--- src/rtl/uart_pkg.sv ---
// Shared UART definitions: transmitter state encoding and parity-type codes
// common to the transmit and receive halves.
package uart_pkg;

   typedef enum logic [2:0] {
      IDLE,
      START,
      DATA,
      PARITY,
      STOP
   } tx_state_e;

   localparam logic PAR_EVEN = 1'b0;
   localparam logic PAR_ODD  = 1'b1;

   localparam int MIN_PRESCALE   = 4;
   localparam int DEF_DATA_WIDTH = 8;

endpackage

--- src/rtl/uart_tx_serializer.sv ---
// Data shift register and bit counter for the transmitter; presents the
// bit that will be on the line after the current edge.
module uart_tx_serializer #(
   parameter int DATA_WIDTH = 8
) (
   input  logic                  clk,
   input  logic                  rst,
   input  logic                  load_i,
   input  logic                  shift_i,
   input  logic [DATA_WIDTH-1:0] data_i,
   output logic                  ser_data_o,
   output logic                  ser_done_o
);

   localparam int CW = (DATA_WIDTH > 1) ? $clog2(DATA_WIDTH) : 1;

   logic [DATA_WIDTH-1:0] shift_q, shift_d;
   logic [CW-1:0]         bit_cnt_q, bit_cnt_d;

   assign ser_done_o = (bit_cnt_q == CW'(DATA_WIDTH - 1));
   // Look-ahead so the registered line output lines up with the shift.
   assign ser_data_o = shift_d[0];

   always_comb begin
      shift_d   = shift_q;
      bit_cnt_d = bit_cnt_q;
      if (load_i) begin
         shift_d   = data_i;
         bit_cnt_d = '0;
      end else if (shift_i) begin
         shift_d   = shift_q >> 1;
         bit_cnt_d = ser_done_o ? '0 : bit_cnt_q + 1'b1;
      end
   end

   always_ff @(posedge clk or negedge rst) begin
      if (!rst) begin
         shift_q   <= '0;
         bit_cnt_q <= '0;
      end else begin
         shift_q   <= shift_d;
         bit_cnt_q <= bit_cnt_d;
      end
   end

endmodule

--- src/rtl/uart_tx.sv ---
// UART transmitter: start bit, LSB-first data, optional parity, one stop
// bit, with bit timing from a runtime clock-per-bit prescaler.
module uart_tx
   import uart_pkg::*;
#(
   parameter int DATA_WIDTH = DEF_DATA_WIDTH,
   parameter int PRESCALE_W = 6
) (
   input  logic                  clk,
   input  logic                  rst,
   input  logic [DATA_WIDTH-1:0] P_DATA,
   input  logic                  Data_Valid,
   input  logic                  PAR_EN,
   input  logic                  PAR_TYP,
   input  logic [PRESCALE_W-1:0] Prescale,
   output logic                  TX_OUT,
   output logic                  busy
);

   tx_state_e state_q, state_d;

   logic [PRESCALE_W-1:0] clk_cnt_q, clk_cnt_d;
   logic [PRESCALE_W-1:0] presc_q, presc_d;
   logic                  par_en_q, par_en_d;
   logic                  par_bit_q, par_bit_d;
   logic                  tx_q, tx_d;
   logic                  busy_q, busy_d;

   logic accept;
   logic bound;
   logic ser_shift;
   logic ser_data;
   logic ser_done;

   assign accept    = (state_q == IDLE) && Data_Valid;
   assign bound     = (state_q != IDLE) &&
                      (clk_cnt_q == presc_q - PRESCALE_W'(1));
   assign ser_shift = (state_q == DATA) && bound;

   assign TX_OUT = tx_q;
   assign busy   = busy_q;

   uart_tx_serializer #(
      .DATA_WIDTH (DATA_WIDTH)
   ) u_ser (
      .clk        (clk),
      .rst        (rst),
      .load_i     (accept),
      .shift_i    (ser_shift),
      .data_i     (P_DATA),
      .ser_data_o (ser_data),
      .ser_done_o (ser_done)
   );

   always_ff @(posedge clk or negedge rst) begin
      if (!rst) begin
         state_q <= IDLE;
         tx_q    <= 1'b1;
         busy_q  <= 1'b0;
      end else begin
         state_q <= state_d;
         tx_q    <= tx_d;
         busy_q  <= busy_d;
      end
   end

   always_comb begin
      state_d = state_q;
      unique case (state_q)
         IDLE:   if (accept) state_d = START;
         START:  if (bound)  state_d = DATA;
         DATA:   if (bound && ser_done)
                    state_d = par_en_q ? PARITY : STOP;
         PARITY: if (bound)  state_d = STOP;
         STOP:   if (bound)  state_d = IDLE;
         default: state_d = IDLE;
      endcase
   end

   // Outputs decode the next state so the line flop changes with the state.
   always_comb begin
      tx_d   = 1'b1;
      busy_d = (state_d != IDLE);
      unique case (state_d)
         IDLE:    tx_d = 1'b1;
         START:   tx_d = 1'b0;
         DATA:    tx_d = ser_data;
         PARITY:  tx_d = par_bit_q;
         STOP:    tx_d = 1'b1;
         default: tx_d = 1'b1;
      endcase
   end

   always_comb begin
      presc_d   = presc_q;
      par_en_d  = par_en_q;
      par_bit_d = par_bit_q;
      clk_cnt_d = (state_q == IDLE || bound) ? '0
                                             : clk_cnt_q + PRESCALE_W'(1);
      if (accept) begin
         presc_d   = (Prescale < PRESCALE_W'(MIN_PRESCALE))
                     ? PRESCALE_W'(MIN_PRESCALE) : Prescale;
         par_en_d  = PAR_EN;
         par_bit_d = (^P_DATA) ^ (PAR_TYP != PAR_EVEN);
      end
   end

   always_ff @(posedge clk or negedge rst) begin
      if (!rst) begin
         clk_cnt_q <= '0;
         presc_q   <= '0;
         par_en_q  <= 1'b0;
         par_bit_q <= 1'b0;
      end else begin
         clk_cnt_q <= clk_cnt_d;
         presc_q   <= presc_d;
         par_en_q  <= par_en_d;
         par_bit_q <= par_bit_d;
      end
   end

endmodule

--- config.mk ---
export PLATFORM = ihp-sg13g2
export DESIGN_NAME = uart_tx
export DESIGN_NICKNAME = d
export VERILOG_FILES = /design/src/rtl/uart_pkg.sv /design/src/rtl/uart_tx_serializer.sv /design/src/rtl/uart_tx.sv
export SDC_FILE = /design/constraint.sdc
export NUM_CORES = 1
export LEC_CHECK = 0
export ABC_CLOCK_PERIOD_IN_PS = 1700
export BUFFER_PORTS_ARGS = -buffer_cell sg13g2_buf_2
export CAP_MARGIN = 20
export CELL_PAD_IN_SITES_DETAIL_PLACEMENT = 0
export CELL_PAD_IN_SITES_GLOBAL_PLACEMENT = 1
export CORE_MARGIN = 22
export CORE_UTILIZATION = 46
export DETAILED_ROUTE_END_ITERATION = 16
export GPL_ROUTABILITY_DRIVEN = 0
export PLACE_DENSITY_LB_ADDON = 0.05
export SKIP_CTS_REPAIR_TIMING = 1
export SYNTH_ARGS = -nofsm -noshare
export SYNTH_HDL_FRONTEND = slang
export SYNTH_SLANG_ARGS = --single-unit
--- constraint.sdc ---
create_clock -name clk -period 1.7 [get_ports clk]
set_input_delay 0.255 -clock clk [delete_from_list [all_inputs] [get_ports clk]]
set_output_delay 0.255 -clock clk [all_outputs]
set_load 0.1 [all_outputs]
==> results.rst, run 1 <==
.. list-table::
   :header-rows: 1

   * - Metric
     - Value
   * - Result of the run
     - complete, no violations
   * - Share of post-route cells with drive strength above 1
     - 17.3%
   * - Critical path endpoint category
     - flop
   * - Per-cell via count in the routed design
     - 5.91
   * - Initial Utilization
     - 48.3%
   * - Cell-by-cell trace of the critical path
     - xnor2_1 > mux2_1 > a221oi_1 > and3_1 > buf_1 > nand2_1 > xor2_1 > nor2_1
   * - Storage element area
     - 0.00147 mm2
   * - Tightest Pin Transition
     - 0.240 ns
   * - Total overflow reported by the global router
     - 0
   * - Dpl cell area
     - 0.00306 mm2
   * - Most common library cells after synthesis
     - sg13g2_dfrbpq_1, sg13g2_nor2_1, sg13g2_xnor2_1
   * - Worst path slowest cell
     - sg13g2_a221oi_1
   * - Clock-pin slew reported for the worst setup and hold paths after clock tree synthesis
     - 0.04 ns
   * - Worst path bufs/invs
     - 1
   * - Clock tree from TritonCTS
     - built
   * - Number of hold violations in the final report
     - 0
   * - Total Negative Setup Slacks
     - 0 ns
   * - Signal arrival time at the worst endpoint
     - 1.66 ns
   * - Netlist cell types
     - 31
   * - Number of global-route vias before repair
     - 1,231
   * - Average wire length per cell after detail routing
     - 24.1 um
   * - Static leakage
     - 189 nW
   * - Post-route fraction of the period consumed by the critical path
     - 92.0%
   * - Sequential cell area fraction in the yosys report
     - 50.8%
   * - Worst-skew pair later-pin latency
     - 0.22 ns
   * - Maximum number of pins on one net before global-route repair
     - 9
   * - Placeable core region
     - 0.00599 mm2
   * - Multi-input combinational cell area
     - 0.00130 mm2
   * - Critical Path Source Type
     - flop
   * - Post-Place Worst Slack
     - 0.166 ns
   * - Worst setup skew after layout
     - 0.00303 ns
   * - Diode count
     - 0
   * - Maximum VDD drop
     - 10,500 uV
   * - Max cap viols
     - 0
   * - Input/output buffers
     - 20
   * - Total length of routed Metal3 wires
     - 2.14 mm
   * - Total iterations of the first detailed-routing run
     - 4
   * - Number of slew-limit violations in the final report
     - 0
   * - Total power divided by cell area
     - 817 mW/mm2
   * - Cell type with the highest aggregate area in the netlist
     - sg13g2_dfrbpq_1
   * - Number of DRC violations after detailed-routing iteration 0
     - 37
   * - Count of standard-cell rows
     - 20
   * - Most frequently used flop master after synthesis
     - sg13g2_dfrbpq_1
   * - Post-Syn Area per Cell
     - 17.6 um2
   * - Detail Placement HPWL
     - 3.76 mm
   * - Total non-filler cell area in the finished layout
     - 0.00320 mm2
   * - Final setup violation count
     - 0
   * - Fill cells
     - 340
   * - Number of I/O pins
     - 21
   * - Warning count from the yosys run
     - 1
   * - Height of the die
     - 123 um
   * - Netlist area before placement
     - 0.00289 mm2
   * - Post-detailed-route DRC marker count
     - 0
   * - Number of buffers created by CTS
     - 9
   * - Taps Inserted
     - 0
   * - Delay-heaviest family, CP
     - simple AND/OR/NAND/NOR gates
   * - Max transition margin
     - 90.4%
   * - CTS H-Tree Depth
     - 3
   * - Antenna violations before repair
     - 0
   * - Area share of the largest cell type after synthesis
     - 50.8%
   * - Global-route wire length before repair
     - 7.57 mm
   * - Fin crit period
     - 1.56 ns
   * - Final core area utilization
     - 53.4%
   * - Fmax
     - 0.639 GHz
   * - Required arrival time at the worst endpoint
     - 1.80 ns
   * - Synthesized netlist net count
     - 183
   * - Number of vias in the routed layout
     - 1,165
   * - Number of synthesized register bits
     - 30
   * - Peak fanout along the critical path
     - 7
   * - Signed area change from the synthesized netlist to the final layout
     - 10.5%
   * - Total wirelength of the detailed-routed design
     - 4.75 mm
   * - Nets
     - 216
   * - Setup repair after global routing missed its margin
     - no
   * - Chip Width
     - 123 um
   * - Overall global routing resource usage
     - 4.65%
   * - Type of the worst setup path
     - reg2reg
   * - Min-Delay Path Class
     - in2reg
   * - Count leader, synth
     - sg13g2_dfrbpq_1
   * - Final worst-path setup slack
     - 0.136 ns
   * - Number of clock sinks seen by CTS
     - 30
   * - Critical Path Max Stage Delay
     - 0.25 ns
   * - Cell count after synthesis
     - 164
   * - Number of buffers between clock root and the deepest sink
     - 2
   * - Die Area
     - 0.0152 mm2
   * - Main area contributors after synthesis
     - sg13g2_dfrbpq_1, sg13g2_xnor2_1, sg13g2_nand3_1
   * - Wire length on Metal4
     - 45 um
   * - Post-route ant nets
     - 0
   * - Metal2 wire length
     - 2.56 mm
   * - CTS root buffer
     - sg13g2_buf_4
   * - Tot Pwr
     - 2.61 mW
   * - Number of max-fanout violations in the final report
     - 0
[cell usage in the layout, fill, tap and decap left out]
cell and instances:
sg13g2_a21o_1 1, sg13g2_a21oi_1 3, sg13g2_a221oi_1 1, sg13g2_a22oi_1 9, sg13g2_and2_1 3, sg13g2_and3_1 2, sg13g2_buf_1 9, sg13g2_buf_2 20
sg13g2_buf_4 9, sg13g2_dfrbpq_1 30, sg13g2_inv_1 9, sg13g2_mux2_1 6, sg13g2_mux2_2 2, sg13g2_nand2_1 12, sg13g2_nand2_2 1, sg13g2_nand2b_1 5
sg13g2_nand3_1 14, sg13g2_nand3b_1 1, sg13g2_nand4_1 1, sg13g2_nor2_1 15, sg13g2_nor2_2 1, sg13g2_nor2b_1 6, sg13g2_nor3_1 2, sg13g2_nor4_1 1
sg13g2_nor4_2 1, sg13g2_o21ai_1 7, sg13g2_or2_1 2, sg13g2_or3_1 1, sg13g2_or4_1 2, sg13g2_xnor2_1 15, sg13g2_xor2_1 6
[power by group]
group / internal, mW / switching [mW] / total, mW
logic: 0.350 / 0.396 / 0.746
registers: 1.35 / 0.152 / 1.50
clock network: 0.196 / 0.166 / 0.363
total: 1.90 / 0.714 / 2.61
[state kept, by name, indices dropped and copies added, names as in the netlist, 3 cells and up]
signal	count
clk_cnt_q	6
presc_q	6
state_q	3
u_ser.bit_cnt_q	3
u_ser.shift_q	8
[worst paths after layout]
path	slack, ns	end	cells past startpoint	from
worst min-delay path	0.20	presc_q[1]	3	Prescale[1]
max in group asynchronous	1.00	presc_q[5]	3	rst
worst min register to register	0.29	u_ser.shift_q[2]	2	u_ser.shift_q[2]
worst max-delay path	0.14	u_ser.bit_cnt_q[1]	8	clk_cnt_q[5]
min in group asynchronous	0.24	u_ser.shift_q[3]	1	rst
worst max register to register	0.14	u_ser.bit_cnt_q[1]	8	clk_cnt_q[5]
[metrics by stage]
stage	hold slack, ns	cells
finish	0.199	197
floorplan	0.262	164
global placement	0.280	186
CTS	0.183	197
detailed placement	0.285	186
global route	0.178	197
[layer usage]
| metal | share of wire, % | vias up | track usage [%] |
|---|---|---|---|
| Metal1 | - | 645 | - |
| Metal5 | 0 | - | 0 |
| Metal4 | 0.95 | 0 | 0 |
| Metal2 | 54 | 510 | 11.6 |
| Metal3 | 45 | 10 | 7.49 |
[worst min-delay path, cell delays in order]
cell            delay, ns
sg13g2_buf_2         0.06
sg13g2_nand3_1       0.03
sg13g2_o21ai_1       0.04
[final cells by class]
class	instances	area share, %
multi-input combinational	120	40.7
inverter	7	1.19
timing repair buffer	29	7.72
clock buffer	9	4.09
clock inverter	2	0.341
sequential	30	46.0
[kinds of logic (layout without fill, tap and decap cells)]
group           after synthesis  after routing  synth area share (%)
compound gates               21             21                  7.45
xor+xnor                     21             21                  10.5
buf+inv                      14             47                  4.26
flops                        30             30                  50.8
mux                           8              8                  5.14
simple gates                 70             70                  21.8
Power figures use the tool's default switching activity.
==> run 2: changes to the inputs <==
--- a/config.mk
+++ b/config.mk
@@ -5,7 +5,7 @@
 export SDC_FILE = /design/constraint.sdc
 export NUM_CORES = 1
 export LEC_CHECK = 0
-export ABC_CLOCK_PERIOD_IN_PS = 1700
+export ABC_CLOCK_PERIOD_IN_PS = 1590
 export BUFFER_PORTS_ARGS = -buffer_cell sg13g2_buf_2
 export CAP_MARGIN = 20
 export CELL_PAD_IN_SITES_DETAIL_PLACEMENT = 0
@@ -14,6 +14,7 @@
 export CORE_UTILIZATION = 46
 export DETAILED_ROUTE_END_ITERATION = 16
 export GPL_ROUTABILITY_DRIVEN = 0
+export MAX_ROUTING_LAYER = Metal4
 export PLACE_DENSITY_LB_ADDON = 0.05
 export SKIP_CTS_REPAIR_TIMING = 1
 export SYNTH_ARGS = -nofsm -noshare
==> constraint.sdc (replaced) <==
create_clock -name clk -period 1.59 [get_ports clk]
set_input_delay 0.2385 -clock clk [delete_from_list [all_inputs] [get_ports clk]]
set_output_delay 0.2385 -clock clk [all_outputs]
set_load 0.1 [all_outputs]
==> run 2 against run 1 <==
  * Die area is the same
  * First-iteration DRC count grew 76%
  * Maximum frequency grew 3.0%
  * Critical path depth shrank 1
  * Global-route usage grew 2.1 points
  * Non-clock buffer count grew 7
  * Clock skew grew 0.0026 ns
  * Final cell count grew 3.6%
  * Flip-flop and latch count is the same
  * Utilization grew 1.3 points
  * Clock power grew 9.4%
  * Worst setup slack lost 0.064 ns
  * Largest power group unchanged
==> results.rst, run 2 (synthesized netlist as in run 1, its figures left out) <==
.. list-table::
   :header-rows: 1

   * - Metric
     - Value
   * - R2R depth
     - 7 (-1)
   * - Total length of routed Metal3 wires
     - 2.33 mm (+8.7%)
   * - Number of buffers between clock root and the deepest sink
     - 2 (unchanged)
   * - Max cap viols
     - 0 (unchanged)
   * - Number of buffers created by CTS
     - 9 (unchanged)
   * - Number of I/O pins
     - 21 (unchanged)
   * - Wire length on Metal4
     - 21 um (-53%)
   * - Most flops, register
     - u_ser.shift_q
   * - Fmax
     - 0.659 GHz (+3.0%)
   * - Chip Width
     - 123 um (unchanged)
   * - Overall global routing resource usage
     - 6.71% (+2.1 points)
   * - Number of global-route vias before repair
     - 1,304 (+5.9%)
   * - Number of clock sinks seen by CTS
     - 30 (unchanged)
   * - Per-cell via count in the routed design
     - 5.95 (+0.63%)
   * - Signal arrival time at the worst endpoint
     - 1.62 ns (-0.04 ns)
   * - Fill cells
     - 330 (-2.9%)
   * - Result of the run
     - complete, no violations
   * - Fin crit period
     - 1.52 ns (-0.0460 ns)
   * - Critical Path Source Type
     - flop
   * - Number of DRC violations after detailed-routing iteration 0
     - 65 (+76%)
   * - Required arrival time at the worst endpoint
     - 1.69 ns (-0.11 ns)
   * - Post-route fraction of the period consumed by the critical path
     - 95.5% (+3.5 points)
   * - Signed area change from the synthesized netlist to the final layout
     - 13.1%
   * - Peak fanout along the critical path
     - 5 (-2)
   * - Max layer used
     - Metal4
   * - Reg2Reg Launch Point
     - clk_cnt_q[5]
   * - Total iterations of the first detailed-routing run
     - 4 (unchanged)
   * - Global-route wire length before repair
     - 7.89 mm (+4.2%)
   * - Maximum number of pins on one net before global-route repair
     - 9 (unchanged)
   * - Commonest cells after routing, fill and taps aside
     - sg13g2_dfrbpq_1, sg13g2_buf_2, sg13g2_xnor2_1, sg13g2_nor2_1, sg13g2_nand3_1
   * - Worst hold slack
     - 0.185 ns (-0.0143 ns)
   * - Static leakage
     - 187 nW (-0.97%)
   * - Diode count
     - 0 (unchanged)
   * - Max transition margin
     - 89.9% (-0.56 points)
   * - Share of post-route cells with drive strength above 1
     - 19.6% (+2.3 points)
   * - Hold path endpoint
     - presc_q[1]
   * - Min-Delay Path Class
     - in2reg
   * - Setup repair after global routing missed its margin
     - yes
   * - Worst setup skew after layout
     - 0.00567 ns (+0.00264 ns)
   * - Final core area utilization
     - 54.7% (+1.3 points)
   * - Placeable core region
     - 0.00599 mm2 (unchanged)
   * - Post-route ant nets
     - 0 (unchanged)
   * - Total power divided by cell area
     - 871 mW/mm2 (+6.7%)
   * - CTS root buffer
     - sg13g2_buf_4
   * - Storage element area
     - 0.00147 mm2 (unchanged)
   * - Critical path endpoint category
     - flop
   * - Worst Hold Depth
     - 3 (unchanged)
   * - Taps Inserted
     - 0 (unchanged)
   * - Max FFs per register
     - 8 (unchanged)
   * - Post-detailed-route DRC marker count
     - 0 (unchanged)
   * - Number of slew-limit violations in the final report
     - 0 (unchanged)
   * - Antenna violations before repair
     - 0 (unchanged)
   * - Total wirelength of the detailed-routed design
     - 4.91 mm (+3.5%)
   * - Most common library cell in the layout ignoring fill and taps
     - sg13g2_dfrbpq_1
   * - Reg-to-reg critical path endpoint
     - TX_OUT
   * - Launch instance of the worst min-delay path
     - Prescale[1]
   * - Nets
     - 223 (+3.2%)
   * - Number of hold violations in the final report
     - 0 (unchanged)
   * - Setup slack of the most critical reg-to-reg path
     - 0.07 ns (-0.06 ns)
   * - Worst-skew pair later-pin latency
     - 0.22 ns (about the same)
   * - Metal2 wire length
     - 2.56 mm (about the same)
   * - Final setup violation count
     - 0 (unchanged)
   * - CTS H-Tree Depth
     - 3 (unchanged)
   * - Initial Utilization
     - 48.3% (unchanged)
   * - Largest registers ranked by flip-flop count
     - u_ser.shift_q: 8 flops, clk_cnt_q: 6 flops, presc_q: 6 flops
   * - Tightest Pin Transition
     - 0.254 ns (+0.0139 ns)
   * - Input/output buffers
     - 20 (unchanged)
   * - Multi-input combinational cell area
     - 0.00132 mm2 (+1.5%)
   * - Maximum VDD drop
     - 8930 uV (-15%)
   * - Average wire length per cell after detail routing
     - 24.1 um (about the same)
   * - Total overflow reported by the global router
     - 0 (unchanged)
   * - Clock-pin slew reported for the worst setup and hold paths after clock tree synthesis
     - 0.04 ns (about the same)
   * - Type of the worst setup path
     - reg2reg
   * - Detail Placement HPWL
     - 3.74 mm (-0.53%)
   * - Count of standard-cell rows
     - 20 (unchanged)
   * - Height of the die
     - 123 um (unchanged)
   * - Number of max-fanout violations in the final report
     - 0 (unchanged)
   * - Number of vias in the routed layout
     - 1,214 (+4.2%)
   * - Clock tree from TritonCTS
     - built
   * - Die Area
     - 0.0152 mm2 (unchanged)
## run 2: cell count changes in the layout (fill, tap and decap cells not counted)
cell and delta:
sg13g2_and2_2 +1, sg13g2_nor3_2 +1, sg13g2_buf_2 +3, sg13g2_and2_1 -1, sg13g2_nor4_2 +1, sg13g2_buf_1 +4
sg13g2_nor3_1 -1, sg13g2_nor4_1 -1
## run 2: how the worst max path moves through the flow
stage | start | endpoint | cells past startpoint
floorplan | clk_cnt_q[5] | TX_OUT | 8
global placement | clk_cnt_q[5] | TX_OUT | 7
detailed placement | clk_cnt_q[5] | TX_OUT | 7
CTS | clk_cnt_q[5] | TX_OUT | 7
global route | presc_q[5] | TX_OUT | 7
finish | clk_cnt_q[5] | TX_OUT | 7
## run 2: cell type report
type | count | share of cell area [%]
inverters | 7 | 1.16
clock buffers | 9 | 3.99
clock inverters | 2 | 0.333
multi-input cells | 120 | 40.4
repair buffers | 36 | 9.26
flip-flops and latches | 30 | 44.9
## run 2: per-layer routing
layer,track usage [%],vias up
Metal1,-,660
Metal2,11.8,544
Metal3,7.90,10
Metal4,0,0
Metal5,-,-
## run 2: critical path, cell delays in order (launching register included)
cell,delay (ns)
sg13g2_dfrbpq_1,0.20
sg13g2_xnor2_1,0.12
sg13g2_mux2_1,0.19
sg13g2_a221oi_1,0.24
sg13g2_and2_2,0.19
sg13g2_mux2_1,0.19
sg13g2_nor2_2,0.09
sg13g2_mux2_1,0.18
## run 2: per-stage QoR
step / area, um2 / total power [mW] / instances / setup WS (ns) / TNS [ns]
2_1_floorplan: 2890 / 2.25 / 164 / 0.144 / 0
3_3_place_gp: 3090 / 2.40 / 190 / 0.100 / 0
3_5_place_dp: 3090 / 2.43 / 190 / 0.0334 / 0
4_1_cts: 3230 / 2.82 / 201 / 0.0193 / 0
5_1_grt: 3270 / 3.01 / 204 / -0.00371 / -0.00371
6_report: 3270 / 2.85 / 204 / 0.0718 / 0
## run 2: power by group
part | switching [mW] | internal, mW
clock network | 0.186 | 0.210
logic | 0.442 | 0.400
registers | 0.169 | 1.44
total | 0.798 | 2.05
==> run 3: changes to the inputs <==
--- a/config.mk
+++ b/config.mk
@@ -6,7 +6,7 @@
 export NUM_CORES = 1
 export LEC_CHECK = 0
 export ABC_CLOCK_PERIOD_IN_PS = 1590
-export BUFFER_PORTS_ARGS = -buffer_cell sg13g2_buf_2
+export BUFFER_PORTS_ARGS = -buffer_cell sg13g2_buf_1
 export CAP_MARGIN = 20
 export CELL_PAD_IN_SITES_DETAIL_PLACEMENT = 0
 export CELL_PAD_IN_SITES_GLOBAL_PLACEMENT = 1
==> constraint.sdc (replaced) <==
create_clock -name clk -period 1.59 [get_ports clk]
set_input_delay 0.159 -clock clk [delete_from_list [all_inputs] [get_ports clk]]
set_output_delay 0.159 -clock clk [all_outputs]
set_load 0.1 [all_outputs]
==> run 3 against run 2 <==
  * First-iteration DRC count fell by 40%
  * Count of clock-buffer cells in the layout did not move
  * Via count rose by 0.16%
  * Die area did not move
  * Largest cell class unchanged
==> results.rst, run 3 (synthesized netlist as in run 1, its figures left out) <==
.. list-table::
   :header-rows: 1

   * - Metric
     - Value
   * - Clock-pin slew reported for the worst setup and hold paths after clock tree synthesis
     - 0.04 ns (about the same)
   * - Static leakage
     - 186 nW (-0.29%)
   * - Most flops, register
     - u_ser.shift_q
   * - Final setup violation count
     - 0 (unchanged)
   * - Initial Utilization
     - 48.3% (unchanged)
   * - Detail Placement HPWL
     - 3.78 mm (+1.1%)
   * - Fin crit period
     - 1.49 ns (-0.0247 ns)
   * - Count of standard-cell rows
     - 20 (unchanged)
   * - Tightest Pin Transition
     - 0.428 ns (+0.174 ns)
   * - Number of buffers created by CTS
     - 9 (unchanged)
   * - Total wirelength of the detailed-routed design
     - 4.73 mm (-3.7%)
   * - Number of max-fanout violations in the final report
     - 0 (unchanged)
   * - CP Depth
     - 8 (+1)
   * - R2R depth
     - 8 (+1)
   * - Die Area
     - 0.0152 mm2 (unchanged)
   * - Post-route fraction of the period consumed by the critical path
     - 93.9% (-1.6 points)
   * - Fmax
     - 0.670 GHz (+1.7%)
   * - Diode count
     - 0 (unchanged)
   * - Critical Path Source Type
     - flop
   * - Overall global routing resource usage
     - 6.59% (-0.13 points)
   * - Worst setup skew after layout
     - 0.00494 ns (-0.000724 ns)
   * - Worst-skew pair later-pin latency
     - 0.22 ns (about the same)
   * - Cell-by-cell trace of the critical path
     - xnor2_1 > mux2_1 > a221oi_1 > buf_2 > and2_1 > mux2_1 > nor2_2 > mux2_1
   * - Metal2 wire length
     - 2.51 mm (-2.1%)
   * - Setup slack of the most critical reg-to-reg path
     - 0.1 ns (+0.02 ns)
   * - Maximum number of pins on one net before global-route repair
     - 9 (unchanged)
   * - Dominant cell type by count on the critical path
     - sg13g2_mux2_1
   * - Commonest cells after routing, fill and taps aside
     - sg13g2_buf_1, sg13g2_dfrbpq_1, sg13g2_xnor2_1, sg13g2_nor2_1, sg13g2_nand3_1
   * - Per-cell via count in the routed design
     - 5.99 (+0.66%)
   * - Max cap viols
     - 0 (unchanged)
   * - Clock tree from TritonCTS
     - built
   * - Number of clock sinks seen by CTS
     - 30 (unchanged)
   * - Number of hold violations in the final report
     - 0 (unchanged)
   * - Number of DRC violations after detailed-routing iteration 0
     - 39 (-40%)
   * - Worst path slowest cell
     - sg13g2_dfrbpq_1
   * - Number of buffers between clock root and the deepest sink
     - 2 (unchanged)
   * - Post-detailed-route DRC marker count
     - 0 (unchanged)
   * - Signal arrival time at the worst endpoint
     - 1.60 ns (-0.02 ns)
   * - Max FFs per register
     - 8 (unchanged)
   * - Dpl cell area
     - 0.00306 mm2 (-0.94%)
   * - Height of the die
     - 123 um (unchanged)
   * - Total length of routed Metal3 wires
     - 2.19 mm (-5.8%)
   * - Total iterations of the first detailed-routing run
     - 4 (unchanged)
   * - Signed area change from the synthesized netlist to the final layout
     - 11.3%
   * - Antenna violations before repair
     - 0 (unchanged)
   * - Max transition margin
     - 82.9% (-6.9 points)
   * - CTS root buffer
     - sg13g2_buf_4
   * - Total non-filler cell area in the finished layout
     - 0.00322 mm2 (-1.6%)
   * - Final worst-path setup slack
     - 0.0965 ns (+0.0247 ns)
   * - Setup repair after global routing missed its margin
     - no
   * - Number of slew-limit violations in the final report
     - 0 (unchanged)
   * - First element of the critical path
     - clk_cnt_q[5]
   * - Number of I/O pins
     - 21 (unchanged)
   * - Post-Place Worst Slack
     - 0.0738 ns (+0.0404 ns)
   * - CTS H-Tree Depth
     - 3 (unchanged)
   * - Type of the worst setup path
     - reg2reg
   * - Required arrival time at the worst endpoint
     - 1.70 ns (about the same)
   * - Post-route ant nets
     - 0 (unchanged)
   * - Global-route wire length before repair
     - 7.88 mm (about the same)
   * - Launch instance of the worst min-delay path
     - Prescale[0]
   * - Number of global-route vias before repair
     - 1,327 (+1.8%)
   * - Worst hold slack
     - 0.107 ns (-0.0778 ns)
   * - Placeable core region
     - 0.00599 mm2 (unchanged)
   * - Total Negative Setup Slacks
     - 0 ns (unchanged)
   * - Critical Path Max Stage Delay
     - 0.20 ns (-0.04 ns)
   * - Share of post-route cells with drive strength above 1
     - 8.87% (-11 points)
   * - Delay-heaviest family, CP
     - multiplexers
   * - Number of vias in the routed layout
     - 1,216 (+0.16%)
   * - Worst Hold Depth
     - 3 (unchanged)
   * - Critical path endpoint category
     - flop
   * - Chip Width
     - 123 um (unchanged)
   * - Reg2Reg Launch Point
     - clk_cnt_q[5]
   * - Input/output buffers
     - 20 (unchanged)
   * - Worst path bufs/invs
     - 1 (+1)
   * - Taps Inserted
     - 0 (unchanged)
   * - Most common library cell in the layout ignoring fill and taps
     - sg13g2_buf_1
   * - Maximum VDD drop
     - 8500 uV (-4.8%)
   * - Largest registers ranked by flip-flop count
     - u_ser.shift_q: 8 flops, clk_cnt_q: 6 flops, presc_q: 6 flops
   * - Result of the run
     - complete, no violations
   * - Total overflow reported by the global router
     - 0 (unchanged)
   * - Nets
     - 222 (-0.45%)
   * - Total power divided by cell area
     - 875 mW/mm2 (+0.41%)
   * - Peak fanout along the critical path
     - 6 (+1)
   * - Min-Delay Path Class
     - in2reg
   * - Wire length on Metal4
     - 27 um (+29%)
   * - Average wire length per cell after detail routing
     - 23.3 um (-3.3%)
==> run 3: path summary, 6_finish.rpt <==
check,to
worst max-delay path,TX_OUT
worst min register to register,par_bit_q
min in group asynchronous,u_ser.shift_q[0]
max in group asynchronous,presc_q[1]
worst max register to register,TX_OUT
worst min-delay path,presc_q[0]
==> run 3: worst min-delay path, delay by kind of cell <==
family | cells | cell delay, ns
buffers and inverters | 1 | 0.06
AOI/OAI and AO/OA | 1 | 0.04
and+or+nand+nor | 1 | 0.04
==> run 3: report_power, final <==
group | switching, mW | total, mW | internal, mW
registers | 0.153 | 1.60 | 1.44
logic | 0.444 | 0.834 | 0.390
clock network | 0.177 | 0.387 | 0.210
total | 0.773 | 2.82 | 2.04
==> run 3: area by class of cell <==
cell class | instances | area, um2
clock buffers | 9 | 131
inverters | 7 | 38.1
repair buffers | 35 | 259
clock inverters | 2 | 10.9
fillers | 346 | 2770
multi-input cells | 120 | 1310
flip-flops and latches | 30 | 1470
==> run 3: layer usage <==
layer,global-route usage [%],up-vias,part of all wire (%)
Metal5,-,-,0
Metal4,0,0,0.57
Metal3,7.90,14,46
Metal2,11.4,540,53
Metal1,-,662,-
==> run 3: stage by stage <==
stage               util [%]  power (mW)  std cells
finish                  53.8        2.82        203
global route            53.8        2.99        203
CTS                     53.5        2.82        202
detailed placement      51.1        2.43        191
global placement        51.1        2.40        191
floorplan                  -        2.25        164
